[config.mk]
export PLATFORM = asap7
export DESIGN_NAME = e15_alu_arbiter
export DESIGN_NICKNAME = d
export VERILOG_FILES = /design/src/rtl/e15_arb_pkg.sv /design/src/rtl/e15_rr_pick.sv /design/src/rtl/e15_alu_arbiter.sv
export SDC_FILE = /design/constraint.sdc
export NUM_CORES = 1
export LEC_CHECK = 0
export ABC_CLOCK_PERIOD_IN_PS = 375
export BUFFER_PORTS_ARGS = -buffer_cell BUFx2_ASAP7_75t_R
export CORE_ASPECT_RATIO = 1.1
export CORE_MARGIN = 1.2
export CORE_UTILIZATION = 48
export CORNER = WC
export CTS_BUF_LIST = BUFx16f_ASAP7_75t_R
export DETAILED_ROUTE_END_ITERATION = 10
export PLACE_DENSITY_LB_ADDON = 0.2
export SLEW_MARGIN = 20
export SYNTH_ARGS = -nofsm -noshare
export SYNTH_HDL_FRONTEND = slang
export SYNTH_HIERARCHICAL = 1
export SYNTH_MINIMUM_KEEP_SIZE = 0
export SYNTH_SLANG_ARGS = --single-unit
[constraint.sdc]
# times in ps, capacitances in fF
create_clock -name clk -period 375 [get_ports clk]
set_input_delay 0 -clock clk [delete_from_list [all_inputs] [get_ports clk]]
set_output_delay 0 -clock clk [all_outputs]
set_load 1 [all_outputs]
[src/rtl/e15_arb_pkg.sv]
// Shared types and constants for the E15 two-core ALU arbiter.
package e15_arb_pkg;

  typedef enum logic [1:0] {
    IDLE = 2'd0,
    EXEC = 2'd1,
    RESP = 2'd2
  } arbState_t;

  localparam int   W_DEF = 4;
  localparam logic REQ0  = 1'b0;
  localparam logic REQ1  = 1'b1;

endpackage

[src/rtl/e15_rr_pick.sv]
// Two-way combinational round-robin picker: a lone requester wins, a tie goes
// to the requester that was not granted last.
module e15_rr_pick
  import e15_arb_pkg::*;
(
  input  logic valid0,
  input  logic valid1,
  input  logic last,
  output logic gnt_valid,
  output logic gnt_id
);

  // Grant selection
  always_comb begin
    gnt_valid = valid0 | valid1;
    gnt_id    = REQ0;
    if (valid0 && valid1) begin
      gnt_id = ~last;
    end else if (valid1) begin
      gnt_id = REQ1;
    end else begin
      gnt_id = REQ0;
    end
  end

endmodule

[src/rtl/e15_alu_arbiter.sv]
// Time-shares one external add/sub ALU between two E15 cores.
// Optional per-requester saturating grant counters: define E15_ARB_GRANT_CNT_EN.
module e15_alu_arbiter
  import e15_arb_pkg::*;
#(
  parameter int W     = W_DEF,
  parameter int CNT_W = 8
) (
  input  logic         clk,
  input  logic         rst,
  input  logic         req0_valid,
  output logic         req0_ready,
  input  logic         req0_add_not_sub,
  input  logic [W-1:0] req0_src,
  input  logic [W-1:0] req0_dst,
  output logic         rsp0_valid,
  input  logic         rsp0_ready,
  output logic [W-1:0] rsp0_res,
  output logic         rsp0_z,
  input  logic         req1_valid,
  output logic         req1_ready,
  input  logic         req1_add_not_sub,
  input  logic [W-1:0] req1_src,
  input  logic [W-1:0] req1_dst,
  output logic         rsp1_valid,
  input  logic         rsp1_ready,
  output logic [W-1:0] rsp1_res,
  output logic         rsp1_z,
  output logic         alu_add_not_sub,
  output logic [W-1:0] alu_src,
  output logic [W-1:0] alu_dst,
  input  logic [W-1:0] alu_res,
  input  logic         alu_z,
  output logic         busy
`ifdef E15_ARB_GRANT_CNT_EN
  ,
  output logic [CNT_W-1:0] gnt_cnt0,
  output logic [CNT_W-1:0] gnt_cnt1
`endif
);

  arbState_t      state;
  arbState_t      stateNext;
  logic           lastGrant;
  logic           gntId;
  logic           pickValid;
  logic           pickId;
  logic           grantFire;
  logic           rspReadySel;
  logic           opAdd;
  logic [W-1:0]   opSrc;
  logic [W-1:0]   opDst;
  logic [W-1:0]   resQ;
  logic           zQ;

  e15_rr_pick uPick (
    .valid0    (req0_valid),
    .valid1    (req1_valid),
    .last      (lastGrant),
    .gnt_valid (pickValid),
    .gnt_id    (pickId)
  );

  // Ready is held low while reset is asserted so no core sees a phantom accept.
  assign grantFire   = (state == IDLE) && pickValid && !rst;
  assign req0_ready  = grantFire && (pickId == REQ0);
  assign req1_ready  = grantFire && (pickId == REQ1);
  assign rspReadySel = (gntId == REQ1) ? rsp1_ready : rsp0_ready;

  assign rsp0_valid  = (state == RESP) && (gntId == REQ0);
  assign rsp1_valid  = (state == RESP) && (gntId == REQ1);
  assign rsp0_res    = resQ;
  assign rsp1_res    = resQ;
  assign rsp0_z      = zQ;
  assign rsp1_z      = zQ;
  assign busy        = (state != IDLE);

  // The op registers only change on a grant, so they hold the last op outside EXEC.
  assign alu_add_not_sub = opAdd;
  assign alu_src         = opSrc;
  assign alu_dst         = opDst;

  // State register
  always_ff @(posedge clk or posedge rst) begin
    if (rst) begin
      state <= IDLE;
    end else begin
      state <= stateNext;
    end
  end

  // Next-state logic
  always_comb begin
    stateNext = state;
    case (state)
      IDLE: begin
        if (pickValid) begin
          stateNext = EXEC;
        end else begin
          stateNext = IDLE;
        end
      end
      EXEC: stateNext = RESP;
      RESP: begin
        if (rspReadySel) begin
          stateNext = IDLE;
        end else begin
          stateNext = RESP;
        end
      end
      default: stateNext = IDLE;
    endcase
  end

  // Operand latch on grant, result capture in EXEC
  always_ff @(posedge clk or posedge rst) begin
    if (rst) begin
      lastGrant <= REQ1;
      gntId     <= REQ0;
      opAdd     <= 1'b0;
      opSrc     <= '0;
      opDst     <= '0;
      resQ      <= '0;
      zQ        <= 1'b0;
    end else begin
      if (grantFire) begin
        gntId     <= pickId;
        lastGrant <= pickId;
        if (pickId == REQ1) begin
          opAdd <= req1_add_not_sub;
          opSrc <= req1_src;
          opDst <= req1_dst;
        end else begin
          opAdd <= req0_add_not_sub;
          opSrc <= req0_src;
          opDst <= req0_dst;
        end
      end
      if (state == EXEC) begin
        resQ <= alu_res;
        zQ   <= alu_z;
      end
    end
  end

  if (CNT_W < 1) begin : gBadCntW
  end

`ifdef E15_ARB_GRANT_CNT_EN
  logic [CNT_W-1:0] cnt0Q;
  logic [CNT_W-1:0] cnt1Q;

  // Saturating grant counters
  always_ff @(posedge clk or posedge rst) begin
    if (rst) begin
      cnt0Q <= '0;
      cnt1Q <= '0;
    end else begin
      if (grantFire && (pickId == REQ0) && (cnt0Q != '1)) begin
        cnt0Q <= cnt0Q + CNT_W'(1);
      end
      if (grantFire && (pickId == REQ1) && (cnt1Q != '1)) begin
        cnt1Q <= cnt1Q + CNT_W'(1);
      end
    end
  end

  assign gnt_cnt0 = cnt0Q;
  assign gnt_cnt1 = cnt1Q;
`endif

endmodule

==> results of run 1 <==
power groups by stage:
stage / Clock [W] / Combinational [W] / Sequential, W
2_1_floorplan: 0 / 0.000108 / 0.0000900
3_3_place_gp: 0 / 0.000134 / 0.0000907
3_5_place_dp: 0 / 0.000136 / 0.0000910
4_1_cts: 0.0000610 / 0.000137 / 0.0000905
5_1_grt: 0.0000627 / 0.000145 / 0.0000918
6_report: 0.0000605 / 0.000136 / 0.0000902
worst max path at each step:
stage / end / slack, ps / depth (start not counted)
final: req0_ready / 28 / 5
after global routing: req0_ready / 13 / 5
after CTS: req0_ready / 2 / 5
after detailed placement: gntId / 40 / 5
after global placement: gntId / 43 / 5
after floorplan: alu_add_not_sub / 91 / 4
metrics by stage:
stage	utilization (%)	hold WS [ps]	instance area [um^2]
2_1_floorplan	-	19.6	15.6
3_3_place_gp	65.9	36.3	19.6
3_5_place_dp	65.9	37.7	19.6
4_1_cts	69.8	8.78	20.7
5_1_grt	70.3	12.6	20.9
6_report	70.3	7.66	20.9
cells in the final DEF (no fill, tap or decap):
cell          n
AND2x2       10
AND3x1        4
AND3x4        1
AO21x1       19
AOI21x1       3
BUFx16f       3
BUFx2        58
DFFASRHQNx1  18
INVx1        16
INVx2         4
INVx3         1
NAND2x1       2
NOR2x1        1
OA21x2       14
OAI21x1       1
OR2x2         2
OR3x1         5
TIEHIx1      18
kinds of logic (layout without fill, tap and decap cells):
kind of cell,Yosys count,count (layout),share of synthesized area (%)
and+or+nand+nor,25,25,15.6
buffers and inverters,31,82,14.1
AOI/OAI and AO/OA,37,37,24.0
DFF,18,18,46.1
other,1,18,0.295
per-layer routing:
| layer | up-vias | part of all wire [%] | track usage, % |
|---|---|---|---|
| M1 | 468 | - | - |
| M2 | 576 | 33 | 12.6 |
| M3 | 98 | 43 | 11.6 |
| M4 | 31 | 13 | 2.95 |
| M5 | 0 | 11 | 3.95 |
| M6 | 0 | 0 | 0 |
| M7 | - | 0 | 0 |
worst max-delay path, stage by stage, from the launching register on:
cell and delay [ps]:
DFFASRHQNx1 96, INVx1 24, AOI21x1 46, INVx3 33, AND3x1 58, BUFx2 39
flip-flops by register name, summed over array words and instances (netlist names):
| name | cells |
|---|---|
| alu_add_not_sub | 1 |
| rsp0_z | 1 |
| alu_src | 4 |
| state | 2 |
| rsp0_res | 4 |
| lastGrant | 1 |
| alu_dst | 4 |
| gntId | 1 |
area by class of cell:
class                   count  share of cell area, %
flip-flops and latches     18                   32.7
multi-input cells          62                   28.1
repair buffers             58                   20.2
well taps                  42                   5.86
clock buffers               3                   4.61
inverters                  20                   4.54
tie cells                  18                   3.77
clock inverters             1                  0.279
repair_timing:
action,CTS,global route
hold endpoints to repair,11,0
gates resized for setup,0,1
endpoints found under the setup margin,0,1
hold buffers,2,0
setup buffers,0,2
==> key figures, run 1 <==
Status
  – Outcome: completed

Finish
  – Nets: 210
  – ANT cells: 0
  – Non-filler instance count after layout: 222
  – Area of the multi-input gates: 5.86 um^2
  – Share of layout cells above drive strength 1: around half
  – Fillers: 158
  – Synth-to-Final Area Change: 41.0%
  – Storage element area: 6.82 um^2

Pwr
  – Tot Pwr: 0.000286 W
  – P_leak: between 200 and 250 nW
  – Internal: just under 0.0002 W
  – Sequential share of power: 31.5%
  – Worst VDD drop: approximately 7.5 mV
  – Clock share of power: 21.1%
  – Power per cell area: 13,700 mW/mm^2
  – P_sw: 0.0000879 W
  – Comb pwr share: between 40% and 50%
  – Net Sw Frac: a little under a third

Yosys
  – Post-synth top area cell: DFFASRHQNx1
  – Synth Register Bits: 18
  – Share of async-settable or async-resettable flops after synthesis: 100%
  – Most instantiated cells after synthesis: AO21x1 (19), DFFASRHQNx1 (18), INVx1 (17)
  – Largest cells by area after synthesis: DFFASRHQNx1 (46%), AO21x1 (11%), OA21x2 (9.6%)
  – Post-synthesis sequential area ratio: a little under half
  – Synthesized area: 14.8 um^2
  – Synth cell types: 19
  – Most common cell in the netlist: AO21x1
  – Mapped Cells: 112
  – Ys flop type: DFFASRHQNx1
  – Synth top area share: 46.1%
  – Synthesis warning total: 33
  – Synthesized area per cell: 0.132 um^2

Global routing
  – Largest net degree at the start of global routing: 24
  – GRT Util Overall: ~6.3%
  – Vias in the first global route: 1,212
  – Gr ovfl total: 0
  – Global-route wire length before repair: 518 um

Setup path
  – Worst path arrival time: 347 ps
  – Startpoint Class: register
  – Worst Setup SP: lastGrant
  – Worst R2R Start: lastGrant
  – CP Max Fanout: 11
  – Worst r2r path cells: 6
  – R2R Path End: alu_src[1]
  – CP Class: reg2out
  – R2R setup slack: roughly 36 ps
  – Critical Path RT: 375 ps
  – Setup crit end kind: output pin

STA
  – Fmax: 2.88 GHz
  – Final Max Tran Viols: 0
  – Worst Slack Setup Final: 27.9 ps
  – Setup TNS after final layout: 0 ps
  – Actual slew at the worst max-slew pin: approximately 130 ps
  – Relative slew margins: 59.7%
  – Fin crit share: slightly above 90%
  – Post-layout min period: 347 ps
  – Final Hold Fails: 0
  – RSZ-0062 raised after global routing: false
  – Clock skew: 1.55 ps
  – # setup viols final: 0

Detailed routing
  – M3 wire length: 129 um
  – Via/cell ratio: 5.28
  – First-pass iteration count of the detailed router: 2
  – Mean routed wirelength per cell: 1.36 um
  – # DRC: 0
  – M4 WL: 39 um
  – Via count: 1,173
  – M2 Wirelength: around 100 um
  – Post-route ant nets: 0
  – WL final: approximately 300 um
  – Number of DRC markers in iteration 0: 35

Clocking
  – CTS Buffer Depth: 2
  – TritonCTS clock tree: done
  – Total CTS buffers: 3
  – Sink Count: 18
  – Clk Latency, worst-skew pair: 49 ps
  – Clock root buffer master: BUFx16f
  – H-tree Lvls: 1
  – Reg clk slew, reported paths: 14 ps

Die
  – Die ar.: 63.3 um^2
  – Core region area: 29.7 um^2
  – Num ports: between 50 and 60
  – Site row count: 21
  – Chip Width: slightly below 8 um
  – Initial Utilization: 49.9%
  – Die Y: approximately 8.2 um

Place
  – DP Cell Count: 214
  – GPL Wtd Cong: 0.497
  – Post-Place Setup Slack: around 40 ps
  – Port Buffers: 52
  – Detailed placement HPWL: 260 um

Flow run
  – Max Cap Viol: 0

Worst hold path
  – Worst Hold Class: in2async
(Power assumes the default switching activity.)
==> run 2: changes to the inputs <==
- ABC_CLOCK_PERIOD_IN_PS: 375 -> 330
- CAP_MARGIN: not set -> 20
- clock period: 375 -> 330 ps (I/O delays scaled with it)
==> run 2 against run 1 <==
Global-route usage shrank 0.071 points; power grew 16%; sequential power grew 13%; via count grew 2.1%; setup slack lost 18 ps; utilization grew 1.8 points; final cell count grew 2.3%.
==> key figures, run 2 (synthesis gave the netlist of run 1 again) <==
Finish
  – Nets: 215
  – Fillers: ~170
  – Non-filler instance count after layout: 227
  – Share of layout cells above drive strength 1: between 50% and 60%
  – Post-layout instance area: 21.4 um^2
  – ANT cells: 0
  – Storage element area: 6.82 um^2
  – Most frequent cells in the layout: BUFx2 (59), AO21x1 (19), DFFASRHQNx1 (18), TIEHIx1 (18), INVx1 (16)
  – Commonest non-fill, non-tap cell in the layout: BUFx2
  – Synth-to-Final Area Change: 44.7%
  – Area of the multi-input gates: just under 6 um^2

Die
  – Die ar.: 63.3 um^2
  – Chip Width: between 7 and 8 um
  – Num ports: 53
  – Die Y: 8.23 um
  – Core region area: 29.7 um^2
  – Site row count: 21
  – Initial Utilization: 49.9%

Setup path
  – Critical Path RT: 330 ps
  – CP Max Fanout: 7
  – Startpoint Class: register
  – Worst path arrival time: 320 ps
  – Setup crit end kind: output pin
  – CP Class: reg2out

STA
  – Post-layout min period: around 320 ps
  – Fin crit share: 96.9%
  – Final Hold Fails: 0
  – Final hold slack: approximately 13 ps
  – Actual slew at the worst max-slew pin: approximately 140 ps
  – Setup TNS after final layout: 0 ps
  – Fmax: 3.13 GHz
  – Final Max Tran Viols: 0
  – RSZ-0062 raised after global routing: false
  – Worst Slack Setup Final: ~10 ps
  – Clock skew: about 2.0 ps
  – # setup viols final: 0
  – Relative slew margins: 57.7%

Place
  – Post-Place Setup Slack: 1.88 ps
  – Post-Place Cell Area: 19.8 um^2
  – Detailed placement HPWL: 258 um
  – Port Buffers: 52
  – GPL Wtd Cong: 0.497
  – DP Cell Count: around 220

Clocking
  – Clk Latency, worst-skew pair: 50 ps
  – TritonCTS clock tree: done
  – Reg clk slew, reported paths: 14 ps
  – H-tree Lvls: 1
  – Clock root buffer master: BUFx16f
  – CTS Buffer Depth: 2
  – Sink Count: 18
  – Total CTS buffers: 3

Global routing
  – M2 usage: 11.7%
  – Global-route wire length before repair: just over 500 um
  – GRT Max-Usage Layer: M3
  – Grt M4 use: 3.09%
  – Vias in the first global route: roughly 1,200
  – GRT Util Overall: between 6 and 7%
  – Largest net degree at the start of global routing: 17
  – Gr ovfl total: 0
  – M3 usage: 11.9%

Pwr
  – P_leak: between 200 and 250 nW
  – Power per cell area: 15,500 mW/mm^2
  – Worst VDD drop: between 8 and 9 mV

Detailed routing
  – Number of DRC markers in iteration 0: 38
  – WL final: 317 um
  – Mean routed wirelength per cell: 1.40 um
  – M3 wire length: 143 um
  – Via/cell ratio: around 5.3
  – M4 WL: 34 um
  – Via count: 1,198
  – First-pass iteration count of the detailed router: 2
  – # DRC: 0
  – Post-route ant nets: 0
  – M2 Wirelength: ~100 um

Status
  – Outcome: completed

Worst hold path
  – Worst Hold Class: in2reg

Flow run
  – Max Cap Viol: 0
-- run 2: cell types whose count changed in the layout (fill, tap and decap cells not counted), sizes merged --
cell / before / now
BUF: 61 / 66
-- run 2: area by class of cell --
cell class                      count  share of cell area, %
Sequential cell                    18                   31.8
Inverter                           20                   4.35
Clock buffer                        3                   4.49
Timing Repair Buffer               63                   22.2
Tie cell                           18                   3.67
Multi-Input combinational cell     62                   27.4
Tap cell                           42                   5.71
Clock inverter                      1                  0.272
-- run 2: worst max-delay path, cell delays in order, from the launching register on --
cell,delay (ps)
DFFASRHQNx1,89
AND3x4,54
BUFx3,38
AND3x2,54
BUFx2,34
-- run 2: layer usage --
| layer | vias up | part of all wire, % |
|---|---|---|
| M1 | 478 | - |
| M2 | 609 | 33 |
| M3 | 78 | 45 |
| M4 | 33 | 11 |
| M5 | 0 | 11 |
| M6 | 0 | 0 |
| M7 | - | 0 |
-- run 2: repair_timing --
item,4_1_cts,5_1_grt
hold buffers,3,0
endpoints found under the hold margin,11,0
resized for setup,2,1
setup endpoints to repair,1,10
setup buffers,1,3
pin swaps,0,1
-- run 2: power by group --
| group | switching (W) | internal, W |
|---|---|---|
| clock network | 0.0000199 | 0.0000497 |
| registers | 0.00000969 | 0.0000919 |
| logic | 0.0000715 | 0.0000891 |
| total | 0.000101 | 0.000231 |
-- run 2: path summary, 6_finish.rpt --
path	from	end	slack (ps)	cells after the start
min in group asynchronous	rst	rsp0_res[0]	25	4
worst min register to register	lastGrant	lastGrant	86	1
worst min-delay path	rsp1_ready	state[1]	13	4
worst max register to register	state[0]	alu_src[1]	19	3
max in group asynchronous	rst	lastGrant	201	5
worst max-delay path	state[0]	req0_ready	10	4
-- run 2: per-stage QoR --
stage                     power [W]  utilization, %
final                      0.000332            72.2
after global routing       0.000346            72.2
after floorplan            0.000225               -
after global placement     0.000258            66.6
after CTS                  0.000331            71.1
after detailed placement   0.000260            66.6
==> run 3: changes to the inputs <==
--- a/config.mk
+++ b/config.mk
@@ -10,6 +10,6 @@
 export CAP_MARGIN = 20
 export CORE_ASPECT_RATIO = 1.1
-export CORE_MARGIN = 1.2
-export CORE_UTILIZATION = 48
+export CORE_MARGIN = 1
+export CORE_UTILIZATION = 40
 export CORNER = WC
 export CTS_BUF_LIST = BUFx16f_ASAP7_75t_R
==> constraint.sdc (replaced) <==
# times in ps, capacitances in fF
create_clock -name clk -period 330 [get_ports clk]
set_input_delay 0 -clock clk [delete_from_list [all_inputs] [get_ports clk]]
set_output_delay 0 -clock clk [all_outputs]
set_load 0.5 [all_outputs]
==> run 3 against run 2 <==
Worst hold slack worse by 0.43 ps; register-to-register slack improved by 3 ps; maximum frequency is 0.98% higher; utilization is 12 points lower; critical path type unchanged; sequential cell count did not move; clock-buffer cell count unchanged; sequential power barely moved; setup slack gained 3.1 ps; highest routed layer unchanged; sequential share of layout area increased by 0.15 points; power down 2.7%.
==> key figures, run 3 (synthesis gave the netlist of run 1 again) <==
Detailed routing
  – # DRC: 0
  – Mean routed wirelength per cell: 1.36 um
  – Via/cell ratio: roughly 5.2
  – First-pass iteration count of the detailed router: 2
  – Number of DRC markers in iteration 0: 15
  – Via count: about 1,200
  – Post-route ant nets: 0
  – WL final: 312 um

Finish
  – Area of the multi-input gates: just under 6 um^2
  – Share of layout cells above drive strength 1: between 50% and 60%
  – Non-filler instance count after layout: 229
  – Core Util, Final: 60.0%
  – Fillers: 220
  – Synth-to-Final Area Change: 44.0%
  – Commonest non-fill, non-tap cell in the layout: BUFx2
  – Most frequent cells in the layout: BUFx2 (59), AO21x1 (19), DFFASRHQNx1 (18), TIEHIx1 (18), INVx1 (16)
  – Storage element area: slightly below 7 um^2
  – ANT cells: 0
  – Nets: 213

Clocking
  – Total CTS buffers: 3
  – Reg clk slew, reported paths: around 14 ps
  – Sink Count: 18
  – Setup bufs post-CTS: 0
  – CTS Buffer Depth: 2
  – H-tree Lvls: 1
  – Clk Latency, worst-skew pair: between 40 and 50 ps
  – Clock root buffer master: BUFx16f
  – TritonCTS clock tree: done

Flow run
  – Max Cap Viol: 0

Global routing
  – Grt M4 use: 2.72%
  – GRT Util Overall: 6.05%
  – Vias in the first global route: 1,207
  – Largest net degree at the start of global routing: 18
  – M3 usage: between 10% and 20%
  – M2 usage: 10.6%
  – GRT Max-Usage Layer: M3
  – Gr ovfl total: 0
  – Global-route wire length before repair: 493 um

STA
  – Actual slew at the worst max-slew pin: ~140 ps
  – # setup viols final: 0
  – Final Max Tran Viols: 0
  – Post-layout min period: 317 ps
  – RSZ-0062 raised after global routing: false
  – Final Hold Fails: 0
  – Fmax: 3.16 GHz
  – Fin crit share: 96.0%
  – Clock skew: 1.83 ps
  – Relative slew margins: between 50 and 60%
  – Setup TNS after final layout: 0 ps

Setup path
  – Setup crit end kind: output pin
  – CP Class: reg2out
  – Critical Path RT: 330 ps
  – R2R Path End: alu_dst[0]
  – Worst R2R Start: lastGrant
  – CP Max Fanout: 10
  – Worst Setup EP: req0_ready
  – Worst path arrival time: 317 ps
  – Worst Setup SP: lastGrant
  – Worst r2r path cells: 6
  – R2R setup slack: 22 ps
  – Startpoint Class: register

Place
  – DP Cell Count: 222
  – Port Buffers: 52
  – Detailed placement HPWL: 261 um
  – GPL Wtd Cong: 0.464

Die
  – Initial Utilization: 41.7%
  – Num ports: 53
  – Die Y: 8.38 um
  – Site row count: 23
  – Core region area: 35.5 um^2
  – Die ar.: 65.4 um^2
  – Chip Width: 7.80 um

Worst hold path
  – Worst Hold Class: in2reg
  – WHS Path Cells: 4

Pwr
  – Worst VDD drop: approximately 12 mV
  – P_leak: about 210 nW
  – Power per cell area: 15,100 mW/mm^2
  – Tot Pwr: 0.000323 W

Status
  – Outcome: completed
## run 3: changes by cell type in the layout (fill, tap and decap cells not counted), sizes merged
cell	change
BUF	-2
## run 3: how the worst min path moves through the flow
stage	start	to
finish	rsp1_ready	state[1]
global route	rsp1_ready	state[1]
CTS	rsp1_ready	state[1]
detailed placement	rst	state[0]
global placement	rst	state[0]
floorplan	rsp0_ready	state[1]
## run 3: worst max-delay path, cell delays in order, from the launching register on
cell	delay [ps]
DFFASRHQNx1	97
INVx1	24
AOI21x1	26
INVx3	30
AND3x2	57
BUFx2	32
## run 3: metrics by stage
stage / area [um^2] / hold WS [ps] / setup slack [ps]
after floorplan: 15.6 / 19.6 / 45.7
final: 21.3 / 12.4 / 13.3
after global routing: 21.3 / 12.3 / 1.56
after detailed placement: 20.0 / 28.7 / 26.3
after CTS: 21.3 / 12.3 / 1.85
after global placement: 20.0 / 27.9 / 29.9
## run 3: power by group
part | switching, W | total, W | internal, W
clock network | 0.0000199 | 0.0000696 | 0.0000497
registers | 0.0000100 | 0.000102 | 0.0000919
logic | 0.0000649 | 0.000152 | 0.0000866
total | 0.0000947 | 0.000323 | 0.000228
## run 3: timing repair
| action | CTS | global route |
|---|---|---|
| endpoints found under the hold margin | 10 | 0 |
| endpoints found under the setup margin | 1 | 1 |
| cloned | 0 | 0 |
| hold buffers | 3 | 0 |
| resized for setup | 1 | 2 |
## run 3: cell type report
cell class,instances,share of cell area [%]
clock inverter,1,0.273
sequential,18,32.0
inverter,20,4.44
tap,46,6.29
multi-input combinational,62,27.5
tie,18,3.69
clock buffer,3,4.51
timing repair buffer,61,21.3
## run 3: per-layer routing
layer	part of all wire (%)	vias up	routed length, um
M6	0	0	0
M5	10	0	32
M4	9.3	40	29
M1	-	474	-
M2	32	600	99
M7	0	-	0
M3	48	79	150
